<file path="src/rtl/array_11_port_ctrl.sv">
// Zero-fills and then arbitrates the single RW port of the 32 x 228 array between one writer and one reader.
// Latency: write commits at the accept edge; read data reaches the response FIFO one edge after the read accept.
// Backpressure: reads are issued only while the 2-entry response FIFO (plus any read in flight) has room.

// Small generic FIFO: registered storage, head visible combinationally, simultaneous push/pop allowed.
// Latency: an entry pushed at edge N is visible at the head after edge N.
// Backpressure: the caller must not push when full; pops happen on out_vld & out_rdy.
module fifo #(
  parameter int unsigned W     = 8,
  parameter int unsigned DEPTH = 2
) (
  input  logic                         core_clk,
  input  logic                         arst_n,
  input  logic                         in_vld,
  input  logic [W-1:0]                 in_dat,
  output logic                         out_vld,
  input  logic                         out_rdy,
  output logic [W-1:0]                 out_dat,
  output logic [$clog2(DEPTH+1)-1:0]   count
);
  localparam int unsigned PW = (DEPTH > 1) ? $clog2(DEPTH) : 1;
  localparam int unsigned CW = $clog2(DEPTH + 1);

  logic [W-1:0]  store_q [DEPTH];
  logic [PW-1:0] wr_ptr_q, rd_ptr_q;
  logic [CW-1:0] count_q;
  logic          pop;

  assign pop     = out_vld & out_rdy;
  assign out_vld = (count_q != '0);
  assign out_dat = store_q[rd_ptr_q];
  assign count   = count_q;

  function automatic logic [PW-1:0] ptr_inc(input logic [PW-1:0] p);
    return (p == PW'(DEPTH - 1)) ? '0 : p + PW'(1);
  endfunction

  // Storage, pointers and occupancy; storage is cleared so the head reads zero out of reset.
  always_ff @(posedge core_clk or negedge arst_n) begin
    if (!arst_n) begin
      for (int i = 0; i < int'(DEPTH); i++) store_q[i] <= '0;
      wr_ptr_q <= '0;
      rd_ptr_q <= '0;
      count_q  <= '0;
    end else begin
      if (in_vld) begin
        store_q[wr_ptr_q] <= in_dat;
        wr_ptr_q          <= ptr_inc(wr_ptr_q);
      end
      if (pop) rd_ptr_q <= ptr_inc(rd_ptr_q);
      count_q <= count_q + CW'(in_vld) - CW'(pop);
    end
  end
endmodule

module array_11_port_ctrl #(
  parameter int unsigned INIT_EN = 1
) (
  input  logic         clock,
  input  logic         reset_n,
  output logic         init_done,
  input  logic         w_valid,
  output logic         w_ready,
  input  logic [4:0]   w_addr,
  input  logic [1:0]   w_mask,
  input  logic [227:0] w_data,
  input  logic         r_valid,
  output logic         r_ready,
  input  logic [4:0]   r_addr,
  output logic         resp_valid,
  input  logic         resp_ready,
  output logic [227:0] resp_data,
  output logic         mem_en,
  output logic         mem_wmode,
  output logic [4:0]   mem_addr,
  output logic [1:0]   mem_wmask,
  output logic [227:0] mem_wdata,
  input  logic [227:0] mem_rdata
);
  localparam logic [4:0] LAST_ADDR = 5'd31;

  typedef enum logic {S_INIT = 1'b0, S_RUN = 1'b1} state_t;

  // Everything the macro port sees besides the enable; held across idle cycles.
  typedef struct packed {
    logic         wmode;
    logic [4:0]   addr;
    logic [1:0]   wmask;
    logic [227:0] wdata;
  } mem_cmd_t;

  localparam state_t RESET_STATE = (INIT_EN != 0) ? S_INIT : S_RUN;

  state_t   state_q, state_d;
  logic [4:0] cnt_q;
  logic     init_done_q;
  logic     rr_rd_q;       // 1: read wins the next contested cycle
  logic     inflight_q;    // a read was issued last cycle; its data is on mem_rdata now
  mem_cmd_t hold_q, cmd;

  logic       sweep, grant_wr, grant_rd, rd_elig, credit_ok, contested, resp_pop;
  logic [1:0] fifo_count;
  logic [2:0] occ;

  assign resp_pop  = resp_valid & resp_ready;
  // Slots committed to responses: stored entries plus the read in flight, minus the one leaving now.
  assign occ       = {1'b0, fifo_count} + {2'b0, inflight_q} - {2'b0, resp_pop};
  assign credit_ok = (occ < 3'd2);
  assign rd_elig   = r_valid & credit_ok;
  assign init_done = init_done_q;

  // Next state and single-slot arbitration; reset_n gating keeps the port quiet while reset is held.
  always_comb begin
    state_d   = state_q;
    sweep     = 1'b0;
    grant_wr  = 1'b0;
    grant_rd  = 1'b0;
    contested = 1'b0;
    case (state_q)
      S_INIT: begin
        sweep = reset_n;
        if (cnt_q == LAST_ADDR) state_d = S_RUN;
      end
      S_RUN: begin
        if (reset_n) begin
          if (w_valid && rd_elig) begin
            contested = 1'b1;
            grant_rd  = rr_rd_q;
            grant_wr  = ~rr_rd_q;
          end else begin
            grant_wr = w_valid;
            grant_rd = rd_elig;
          end
        end
      end
      default: state_d = RESET_STATE;
    endcase
  end

  // Macro command mux: sweep, granted write, granted read, or the held command when idle.
  always_comb begin
    cmd    = hold_q;
    mem_en = sweep | grant_wr | grant_rd;
    if (sweep) begin
      cmd.wmode = 1'b1;
      cmd.addr  = cnt_q;
      cmd.wmask = 2'b11;
      cmd.wdata = '0;
    end else if (grant_wr) begin
      cmd.wmode = 1'b1;
      cmd.addr  = w_addr;
      cmd.wmask = w_mask;
      cmd.wdata = w_data;
    end else if (grant_rd) begin
      cmd.wmode = 1'b0;
      cmd.addr  = r_addr;
    end
  end

  assign mem_wmode = cmd.wmode;
  assign mem_addr  = cmd.addr;
  assign mem_wmask = cmd.wmask;
  assign mem_wdata = cmd.wdata;
  assign w_ready   = grant_wr;
  assign r_ready   = grant_rd;

  // Sequencer state: sweep counter, init flag and state register.
  always_ff @(posedge clock or negedge reset_n) begin
    if (!reset_n) begin
      state_q     <= RESET_STATE;
      cnt_q       <= '0;
      init_done_q <= (INIT_EN == 0);
    end else begin
      state_q <= state_d;
      if (state_q == S_INIT) begin
        cnt_q <= cnt_q + 5'd1;
        if (cnt_q == LAST_ADDR) init_done_q <= 1'b1;
      end
    end
  end

  // Round-robin pointer, in-flight read marker and the held port command.
  always_ff @(posedge clock or negedge reset_n) begin
    if (!reset_n) begin
      rr_rd_q    <= 1'b1;
      inflight_q <= 1'b0;
      hold_q     <= '0;
    end else begin
      if (contested) rr_rd_q <= grant_wr;
      inflight_q <= grant_rd;
      if (mem_en) hold_q <= cmd;
    end
  end

  fifo #(.W(228), .DEPTH(2)) u_resp_fifo (
    .core_clk (clock),
    .arst_n   (reset_n),
    .in_vld   (inflight_q),
    .in_dat   (mem_rdata),
    .out_vld  (resp_valid),
    .out_rdy  (resp_ready),
    .out_dat  (resp_data),
    .count    (fifo_count)
  );
endmodule

</file>
<file path="config.mk">
export PLATFORM = asap7
export DESIGN_NAME = array_11_port_ctrl
export DESIGN_NICKNAME = d
export VERILOG_FILES = /design/src/rtl/array_11_port_ctrl.sv
export SDC_FILE = /design/constraint.sdc
export NUM_CORES = 1
export LEC_CHECK = 0
export BUFFER_PORTS_ARGS = -buffer_cell BUFx2_ASAP7_75t_R
export CAP_MARGIN = 15
export CELL_PAD_IN_SITES_DETAIL_PLACEMENT = 0
export CELL_PAD_IN_SITES_GLOBAL_PLACEMENT = 2
export CORE_ASPECT_RATIO = 0.8
export CORE_MARGIN = 1
export CORE_UTILIZATION = 40
export CORNER = WC
export CTS_BUF_LIST = BUFx4_ASAP7_75t_R
export DETAILED_ROUTE_END_ITERATION = 12
export GPL_ROUTABILITY_DRIVEN = 0
export MAX_ROUTING_LAYER = M5
export PLACE_DENSITY_LB_ADDON = 0.3
export SYNTH_ARGS = -nofsm -noshare
export SYNTH_HDL_FRONTEND = slang
export SYNTH_SLANG_ARGS = --single-unit
</file>
<file path="constraint.sdc">
# times in ps, capacitances in fF
create_clock -name clock -period 1024 [get_ports clock]
set_input_delay 204.8 -clock clock [delete_from_list [all_inputs] [get_ports clock]]
set_output_delay 204.8 -clock clock [all_outputs]
set_load 10 [all_outputs]
</file>
**Yosys cells after proc, flatten, opt, wreduce, memory -nomap -nowiden**

Cells that the tools add are included.

- $add $sub $neg: 7
- Multiply operators: 0
- Divide/modulo/power cells: 0
- Magnitude comparators: 4
- Equal/unequal tests: 1
- Shift operators: 0
- Muxes and demuxes: 24
- Bitwise operators: 8
- Reduce and logical (&&, ||, !) cells: 4

Operators with widths:

| cell | count |
|---|---|
| $mux 228 | 4 |
| $bwmux 456 | 1 |
| $mux 236 | 1 |
| $mux 230 | 1 |
| $demux 228 s1 | 1 |
| $mux 1 | 14 |
| $mux 6 | 2 |
| $add 5x1->5 const B | 1 |
| $eq 5x5->1 const B | 1 |
| $ge 2x2->1 const B | 2 |
| $not 1->2 | 2 |
| $add 2x1->3 | 1 |
| $lt 3x2->1 const B | 1 |
| $sub 3x1->3 | 1 |
| $add 1x1->1 const B | 2 |
| $add 2x1->2 | 1 |
| $and 1x1->1 | 2 |
| $logic_and 1x1->1 | 2 |
| $lt 2x1->1 const B | 1 |
| $not 1->1 | 2 |
| $or 1x1->1 | 2 |
| $reduce_and 2->1 | 1 |
| $reduce_bool 2->1 | 1 |
| $sub 2x1->2 | 1 |

- Flip-flop bits (word level): 705
- Bits in latches: 0
- RAM bits: 0
- Memory bits (read-only): 0
- Input bits: 473
- Output and inout bits: 469
- Word-level logic and storage cells: 62
- Memories kept: 0

**Longest topological paths before layout**

Gate-level depths: netlist (run 1).

- Depth in word-level cells: 12
- Mapped depth: 10
- Mapped depth without buffers: 6

**Hierarchy**

From an unflattened synthesis (run 1), not the netlist that was laid out.

- Cell total of the unflattened synthesis: 3847
- Area total of the unflattened synthesis: 552.961 um^2

Modules (own cells, without submodules):

| module | times used | cells each | area each (um^2) | seq. area each (um^2) |
|---|---|---|---|---|
| fifo | 1 | 2253 | 325.324 | 174.377 |
| array_11_port_ctrl | 1 | 1594 | 227.638 | 92.875 |

**Worst setup path after synthesis (run 1)**

Ideal clock, no wire load.

- Path kind: input-to-output
- Start: input port reset_n
- End: output port mem_wmode
- Data arrival time: 592.5 ps
- Required time: 819.2 ps
- Setup slack: 226.7 ps
- Stages on the path: 6
- Buffers on the path: 1
- Path through: BUFx2 -> AND4x1 -> NAND2x1 -> INVx1 -> NOR2x1 -> OR3x1

- Word-level cells in the longest chain between the ends: 5
- Elaborated cells between the ends (all ways): 8
- Classes of those cells: mux (8)

RTL lines:

| item | RTL line | source |
|---|---|---|
| from (decl) | 60 | `input logic reset_n,` |
| $mux 1 | 125 | `if (reset_n) begin` |
| $mux 1 | 119 | `case (state_q)` |
| via r_ready | 68 | `output logic r_ready,` |
| $mux 6 | 154 | `end else if (grant_rd) begin` |
| $mux 6 | 149 | `end else if (grant_wr) begin` |
| $mux 236 | 144 | `if (sweep) begin` |
| to (decl) | 74 | `output logic mem_wmode,` |

The timed path passes the listed nets, and every way through them passes these cells.

**Final worst setup path (run 1)**

- Start: register u_resp_fifo.count_q[1] (netlist: u_resp_fifo.count[1])
- End: output port mem_wdata[20]

- Word-level cells in the longest chain between the ends: 11
- Elaborated cells between the ends (all ways): 12
- Classes of those cells: add/sub (2); order compare (1); mux (5); bitwise (2); reduce/logical (2)

RTL lines:

| item | RTL line | source |
|---|---|---|
| from (decl) | 26 | `logic [CW-1:0] count_q;` |
| from (signal assigned) | 51 | `count_q <= count_q + CW'(in_vld) - CW'(pop);` |
| parallel branches: the longest is 2 deep, another holds $add 2x1->3 | -- |  |
| $sub 3x1->3 (*) | 107 | `assign occ = {1'b0, fifo_count} + {2'b0, inflight_q} - {2'b0, resp_pop};` |
| $lt 3x2->1 (*) | 108 | `assign credit_ok = (occ < 3'd2);` |
| $and 1x1->1 (*) | 109 | `assign rd_elig = r_valid & credit_ok;` |
| $logic_and 1x1->1 (*) | 126 | `if (w_valid && rd_elig) begin` |
| $mux 1 (*) | 126 |  |
| $mux 1 (*) | 125 |  |
| $mux 1 (*) | 119 |  |
| $mux 230 (*) | 149 |  |
| $mux 236 (*) | 144 |  |
| to (decl) | 77 | `output logic [227:0] mem_wdata,` |

Every way passes the cells marked *.

==> metrics.md, run 1 <==
| Metric | Value |
|---|---|
| Syn_area_per_cell | 0.145 um2 |
| CTS Buf Count | 133 |
| Post-synthesis compound-gate area fraction | 0.219 |
| Cell taking the most area after synthesis | DFFASRHQNx1 |
| Crit Path Max Fanout | 118 |
| Vias in the first global route | 33.3k |
| Top post-synthesis cells by area | DFFASRHQNx1, OA211x2, BUFx3, NAND2x1, AO21x1 |
| H-tree depth | 4 |
| Final Max Tran Viols | 0 |
| Share of layout cells above drive strength 1 | 0.434 |
| Placeable core area | 0.00137 mm2 |
| WL per Instance | 2.63 um |
| Launching element type of the critical path | flop |
| Pwr/cell area | 6560 mW/mm2 |
| Max incr delay on CP | 108 ps |
| Tightest Pin Transition | 275 ps |
| Commonest non-fill, non-tap cells in the layout | BUFx2, DFFASRHQNx1, TIEHIx1 |
| Tightest Hold Check Type | input pin to asynchronous set/reset pin |
| Final Critical Period | 959 ps |
| DR vias/cell | 7.04 |
| Commonest non-fill, non-tap cell in the layout | BUFx2 |
| Die area | 0.00153 mm2 |
| Simple-gate portion of the synthesized area | 0.149 |
| Drt initial violations | 1,092 |
| Max Freq | 1040 MHz |
| Vias after detailed routing | 37.5k |
| CP arrival | 754 ps |
| Ys Warns | 1 |
| Synthesized instance count | 3,816 |
| Die Height | 35.2 um |
| Antenna-violating nets left | 0 |
| # setup viols final | 0 |
| Adder-Cell Fraction of Synth Area | 0 |
| Outcome | complete, no violations |
| # diodes | 0 |
| Mapped cell area | 552 um2 |
| Unique masters post-synth | 27 |
| GRT overflow | 0 |
| Max_slew headroom | 0.142 |
| Register bit total from synthesis | 705 |
| Final worst-path cycle share | 0.936 |
| Share of the synthesized area in the top cell type | 0.484 |
| Die Width | 43.6 um |
| XOR/XNOR Fraction of Synth Area | 0.00203 |
| Cell Rows | 122 |
| Clock transition at path regs | 26 ps |
| Unrepaired setup endpoints after global routing | false |
| Setup TNS | 0 ps |
| First-pass GRT wire length | 20,100 um |
| Sequential share of the synthesized area | 0.484 |
| Root Driver | BUFx4 |
| Critical path required time | 819 ps |
| Main combinational cell family by area after synthesis | compound AO/OA/AOI/OAI gates |
| Port Buffers | 941 |
| Final Cell Area | 621 um2 |
| Pin count of the biggest net entering global routing | 119 |
| Max clock buf depth | 3 |
| I/O Pins | 942 |
| Crit. End Element | output port |
| Max Cap Viol | 0 |
| Post-DP HPWL | 9840 um |
| Post-DP Area | 598 um2 |
| Skew final | 12.6 ps |
| Overall fraction of global-route tracks in use | 0.138 |
| Crit path kind | flop to output port |
| LEAKAGE | 5600 nW |
| Final Hold Vio Count | 0 |
| DRC viols | 0 |
| Crit path cell chain | AO21x1 -> OA211x2 -> AO21x2 -> BUFx6f -> BUFx8 -> NAND2x1 -> OA211x2 -> BUFx2 |
| Final net count | 5,392 |
| CP most frequent cell | OA211x2 |
| Initial Utilization | 0.404 |
| Slowest stage cell, crit path | DFFASRHQNx1 |
| CTS tree | built |
| Clock Latency Late Sink | 185 ps |
| Initial DRT Pass Iterations | 4 |
| CTS sink cnt | 705 |
| Routed WL | 14,000 um |
| Max VDD drop | 3.51 mV |
| Area delta synth->final | 12.4% |
## worst paths after layout
check	from	end	slack, ps	cells after the start
max in group asynchronous	reset_n	hold_q[16]	347	6
max reg2reg	inflight_q	u_resp_fifo.store_q[369]	417	6
min reg2reg	init_done	init_done	81	1
max	u_resp_fifo.count[1]	mem_wdata[20]	65	8
min in group clock	mem_rdata[149]	u_resp_fifo.store_q[377]	48	2
min	reset_n	u_resp_fifo.store_q[266]	41	2
## cell families (layout without fill, tap and decap cells)
family,count (synthesis),in the layout
AOI/OAI and AO/OA,1178,1178
buffers and inverters,986,1479
and+or+nand+nor,939,939
DFF,705,705
xor gates and xnor gates,7,7
other,1,705
## cell usage after synthesis (all sizes together)
cell,n
OR3,8
AND4,2
INV,243
DFFASRHQN,705
NOR2,232
XOR2,3
OR5,1
OAI21,8
AO221,4
TIEHI,1
BUF,743
NAND3,1
OR2,1
AO21,460
OAI22,10
NAND2,461
XNOR2,4
AND2,231
OA21,234
AND3,1
OA211,462
OR4,1
## state kept, by name (all words and copies together), names as in the netlist
signal,flops
hold_q,236
rr_rd_q,1
u_resp_fifo.rd_ptr_q,1
state_q,1
u_resp_fifo.count,2
init_done,1
u_resp_fifo.wr_ptr_q,1
u_resp_fifo.store_q,456
inflight_q,1
cnt_q,5
## per-stage QoR
| stage | power, mW | setup slack (ps) | util | hold slack, ps | instances |
|---|---|---|---|---|---|
| floorplan | 3.35 | 227 | - | 78.3 | 4520 |
| global placement | 3.57 | 127 | 0.437 | 81.4 | 5083 |
| detailed placement | 3.57 | 126 | 0.437 | 82.1 | 5083 |
| CTS | 4.10 | 3.09 | 0.454 | 20.5 | 5313 |
| global route | 4.21 | 3.12 | 0.455 | 8.93 | 5319 |
| finish | 4.07 | 65.1 | 0.455 | 41.2 | 5319 |
## layer usage
metal	GRT usage	wire length [um]
M5	0.0695	1550
M4	0.0446	1380
M7	-	0
M2	0.231	5070
M3	0.186	5970
M6	-	0
## layout make-up
cell class / instances / area, um2
Inverter: 243 / 10.7
Tap cell: 306 / 8.92
Clock inverter: 30 / 1.87
Fill cell: 7411 / 745
Sequential cell: 705 / 267
Timing Repair Buffer: 1007 / 76.8
Multi-Input combinational cell: 2124 / 204
Tie cell: 705 / 30.8
Clock buffer: 199 / 20.3
## critical path: cells and delay by family, from the launching register on
kind            cells  cell delay (ps)
buf+inv             3              180
flops               1              108
compound gates      4              199
simple gates        1               45
## report_power, final
part | switching, mW | internal, mW
logic | 1.54 | 0.840
clock network | 0.243 | 0.276
registers | 0.145 | 1.02
total | 1.93 | 2.14
## repair_timing
action | CTS | global route
resized for setup | 0 | 2
setup endpoints to repair | 0 | 181
hold buffers | 1 | 0
setup buffers | 0 | 3
hold endpoints to repair | 7 | 0
No activity file was read; power rests on OpenSTA's default activity.
==> inputs of run 2 (changes only) <==
Settings changed: CORE_UTILIZATION 40 to 37.
Clock period 1024 ps to 1000 ps, I/O delays scaled along.
==> run 2 against run 1 <==
Effect of this change: worst hold slack got worse by 5.6 ps; cell area increased by 0.36%; largest power group unchanged; sequential power about the same; clock skew is 0.57 ps higher; routed wire length increased by 4.1%; power rose by 2.9%; largest cell class unchanged.
==> metrics.md, run 2 (synthesis results as in run 1) <==
| Metric | Value |
|---|---|
| Max Freq | 1030 MHz |
| CTS Buf Count | 134 (was 133) |
| Unrepaired setup endpoints after global routing | true (was false) |
| Tightest Hold Check Type | input pin to asynchronous set/reset pin (unchanged) |
| Routed wl M4 | 1340 um (was 1380 um) |
| Routed M3 length | 6370 um (was 5970 um) |
| Clock Latency Late Sink | 185 ps (about the same) |
| Slowest stage cell, crit path | DFFASRHQNx1 (unchanged) |
| Clock transition at path regs | 27 ps (was 26 ps) |
| Die area | 0.00165 mm2 (was 0.00153 mm2) |
| H-tree depth | 4 (unchanged) |
| Setup TNS | 0 ps (unchanged) |
| Critical path buffers and inverters | 3 (unchanged) |
| Drt initial violations | 874 (was 1,092) |
| Antenna-violating nets left | 0 (unchanged) |
| Crit path cell chain | BUFx3 -> OA21x2 -> OA211x2 -> AO21x2 -> BUFx5 -> NAND2x1 -> OA211x2 -> BUFx2 (was AO21x1 -> OA211x2 -> AO21x2 -> BUFx6f -> BUFx8 -> NAND2x1 -> OA211x2 -> BUFx2) |
| DRC viols | 0 (unchanged) |
| Die Width | 45.2 um (was 43.6 um) |
| Largest Register | u_resp_fifo.store_q (unchanged) |
| Final Critical Period | 967 ps |
| Critical path required time | 800 ps (was 819 ps) |
| Crit path kind | flop to output port (unchanged) |
| Max_slew headroom | 0.143 (was 0.142) |
| Vias after detailed routing | 37.5k (about the same) |
| Cell Rows | 127 (was 122) |
| Crit. End Element | output port (unchanged) |
| Power Total | 4.19 mW (was 4.07 mW) |
| Launching element type of the critical path | flop (unchanged) |
| Share of layout cells above drive strength 1 | 0.435 (was 0.434) |
| Initial DRT Pass Iterations | 4 (unchanged) |
| Vias in the first global route | 33.1k (was 33.3k) |
| Placeable core area | 0.00148 mm2 (was 0.00137 mm2) |
| Port Buffers | 941 (unchanged) |
| LEAKAGE | 5630 nW (was 5600 nW) |
| Crit Path Max Fanout | 62 (was 118) |
| DR vias/cell | 7.02 (was 7.04) |
| Final net count | 5,408 (was 5,392) |
| Final worst-path cycle share | 0.967 |
| GRT overflow | 0 (unchanged) |
| Die Height | 36.6 um (was 35.2 um) |
| Fin cells | 5,346 (was 5,319) |
| Routed WL | 14,500 um (was 14,000 um) |
| Commonest non-fill, non-tap cell in the layout | BUFx2 (unchanged) |
| Tightest Pin Transition | 274 ps (was 275 ps) |
| CP arrival | 767 ps (was 754 ps) |
| # setup viols final | 0 (unchanged) |
| CP most frequent cell | OA211x2 (unchanged) |
| Area delta synth->final | 12.8% (was 12.4%) |
| Top Family by Delay on Critical Path | compound AO/OA/AOI/OAI gates (unchanged) |
| Max incr delay on CP | 87 ps (was 108 ps) |
| CTS tree | built (unchanged) |
| Outcome | complete, no violations (unchanged) |
| Final Max Tran Viols | 0 (unchanged) |
| Max clock buf depth | 3 (unchanged) |
| Initial Utilization | 0.373 (was 0.404) |
| Pin count of the biggest net entering global routing | 116 (was 119) |
| Pwr/cell area | 6720 mW/mm2 (was 6560 mW/mm2) |
| CTS sink cnt | 705 (unchanged) |
| Root Driver | BUFx4 (unchanged) |
| Top Registers | u_resp_fifo.store_q (456), hold_q (236), cnt_q (5) (unchanged) |
| Skew final | 13.2 ps (was 12.6 ps) |
| Commonest non-fill, non-tap cells in the layout | BUFx2, DFFASRHQNx1, TIEHIx1 (unchanged) |
| DP Cell Count | 5,114 (was 5,083) |
| # diodes | 0 (unchanged) |
| First-pass GRT wire length | 20,900 um (was 20,100 um) |
| WL per Instance | 2.72 um (was 2.63 um) |
| Max VDD drop | 2.81 mV (was 3.51 mV) |
| I/O Pins | 942 (unchanged) |
| Overall fraction of global-route tracks in use | 0.134 (was 0.138) |
| Post-DP HPWL | 10,500 um (was 9840 um) |
| Max Cap Viol | 0 (unchanged) |
| Final Hold Vio Count | 0 (unchanged) |
| M2 wire length | 5180 um (was 5070 um) |
| Max FFs per register | 456 (unchanged) |
-- run 2: final timing paths --
path	end	from	slack, ps	cells past startpoint
min in group clock	u_resp_fifo.store_q[417]	mem_rdata[189]	40	2
max in group asynchronous	u_resp_fifo.store_q[277]	reset_n	318	6
worst max-delay path	mem_wdata[156]	inflight_q	33	8
worst min register to register	init_done	init_done	81	1
worst max register to register	u_resp_fifo.store_q[275]	inflight_q	426	6
worst min-delay path	hold_q[213]	reset_n	36	2
-- run 2: per-stage QoR --
stage	instance area, um2	util	setup WS [ps]	hold WS [ps]
after global routing	623	0.421	-9.13	3.79
after detailed placement	599	0.405	107	81.5
after floorplan	583	-	212	78.3
after global placement	599	0.405	111	81.7
after CTS	622	0.421	6.47	14.7
final	623	0.421	32.9	35.7
-- run 2: per-layer routing --
| metal | track usage | up-vias | part of all wire |
|---|---|---|---|
| M1 | - | 13800 | - |
| M2 | 0.218 | 20700 | 0.36 |
| M3 | 0.184 | 2089 | 0.44 |
| M4 | 0.0411 | 930 | 0.092 |
| M5 | 0.0701 | 0 | 0.11 |
| M6 | - | 0 | 0 |
| M7 | - | - | 0 |
-- run 2: layout make-up --
type / count / area, um2
tie: 705 / 30.8
clock inverter: 20 / 1.28
sequential: 705 / 267
tap: 318 / 9.27
inverter: 243 / 10.7
multi-input combinational: 2124 / 204
timing repair buffer: 1022 / 78.3
clock buffer: 209 / 21.3
fill: 7761 / 856
-- run 2: power breakdown --
group	leakage [nW]	internal, mW	switching, mW	total, mW
combinational	3590	0.866	1.58	2.45
sequential	1680	1.05	0.150	1.20
clock	362	0.294	0.249	0.543
total	5630	2.21	1.98	4.19
-- run 2: worst reg2reg max path, stage by stage, from the launching register on --
cell	delay, ps
DFFASRHQNx1	87
BUFx3	48
INVx1	29
AND2x2	126
BUFx5	149
NOR2x1	85
AO21x1	40
-- run 2: what timing repair did --
action | CTS | global route
endpoints found under the hold margin | 17 | 0
setup buffers | 2 | 0
pin swaps | 1 | 1
setup endpoints to repair | 140 | 185
hold buffers | 1 | 0
resized for setup | 3 | 59
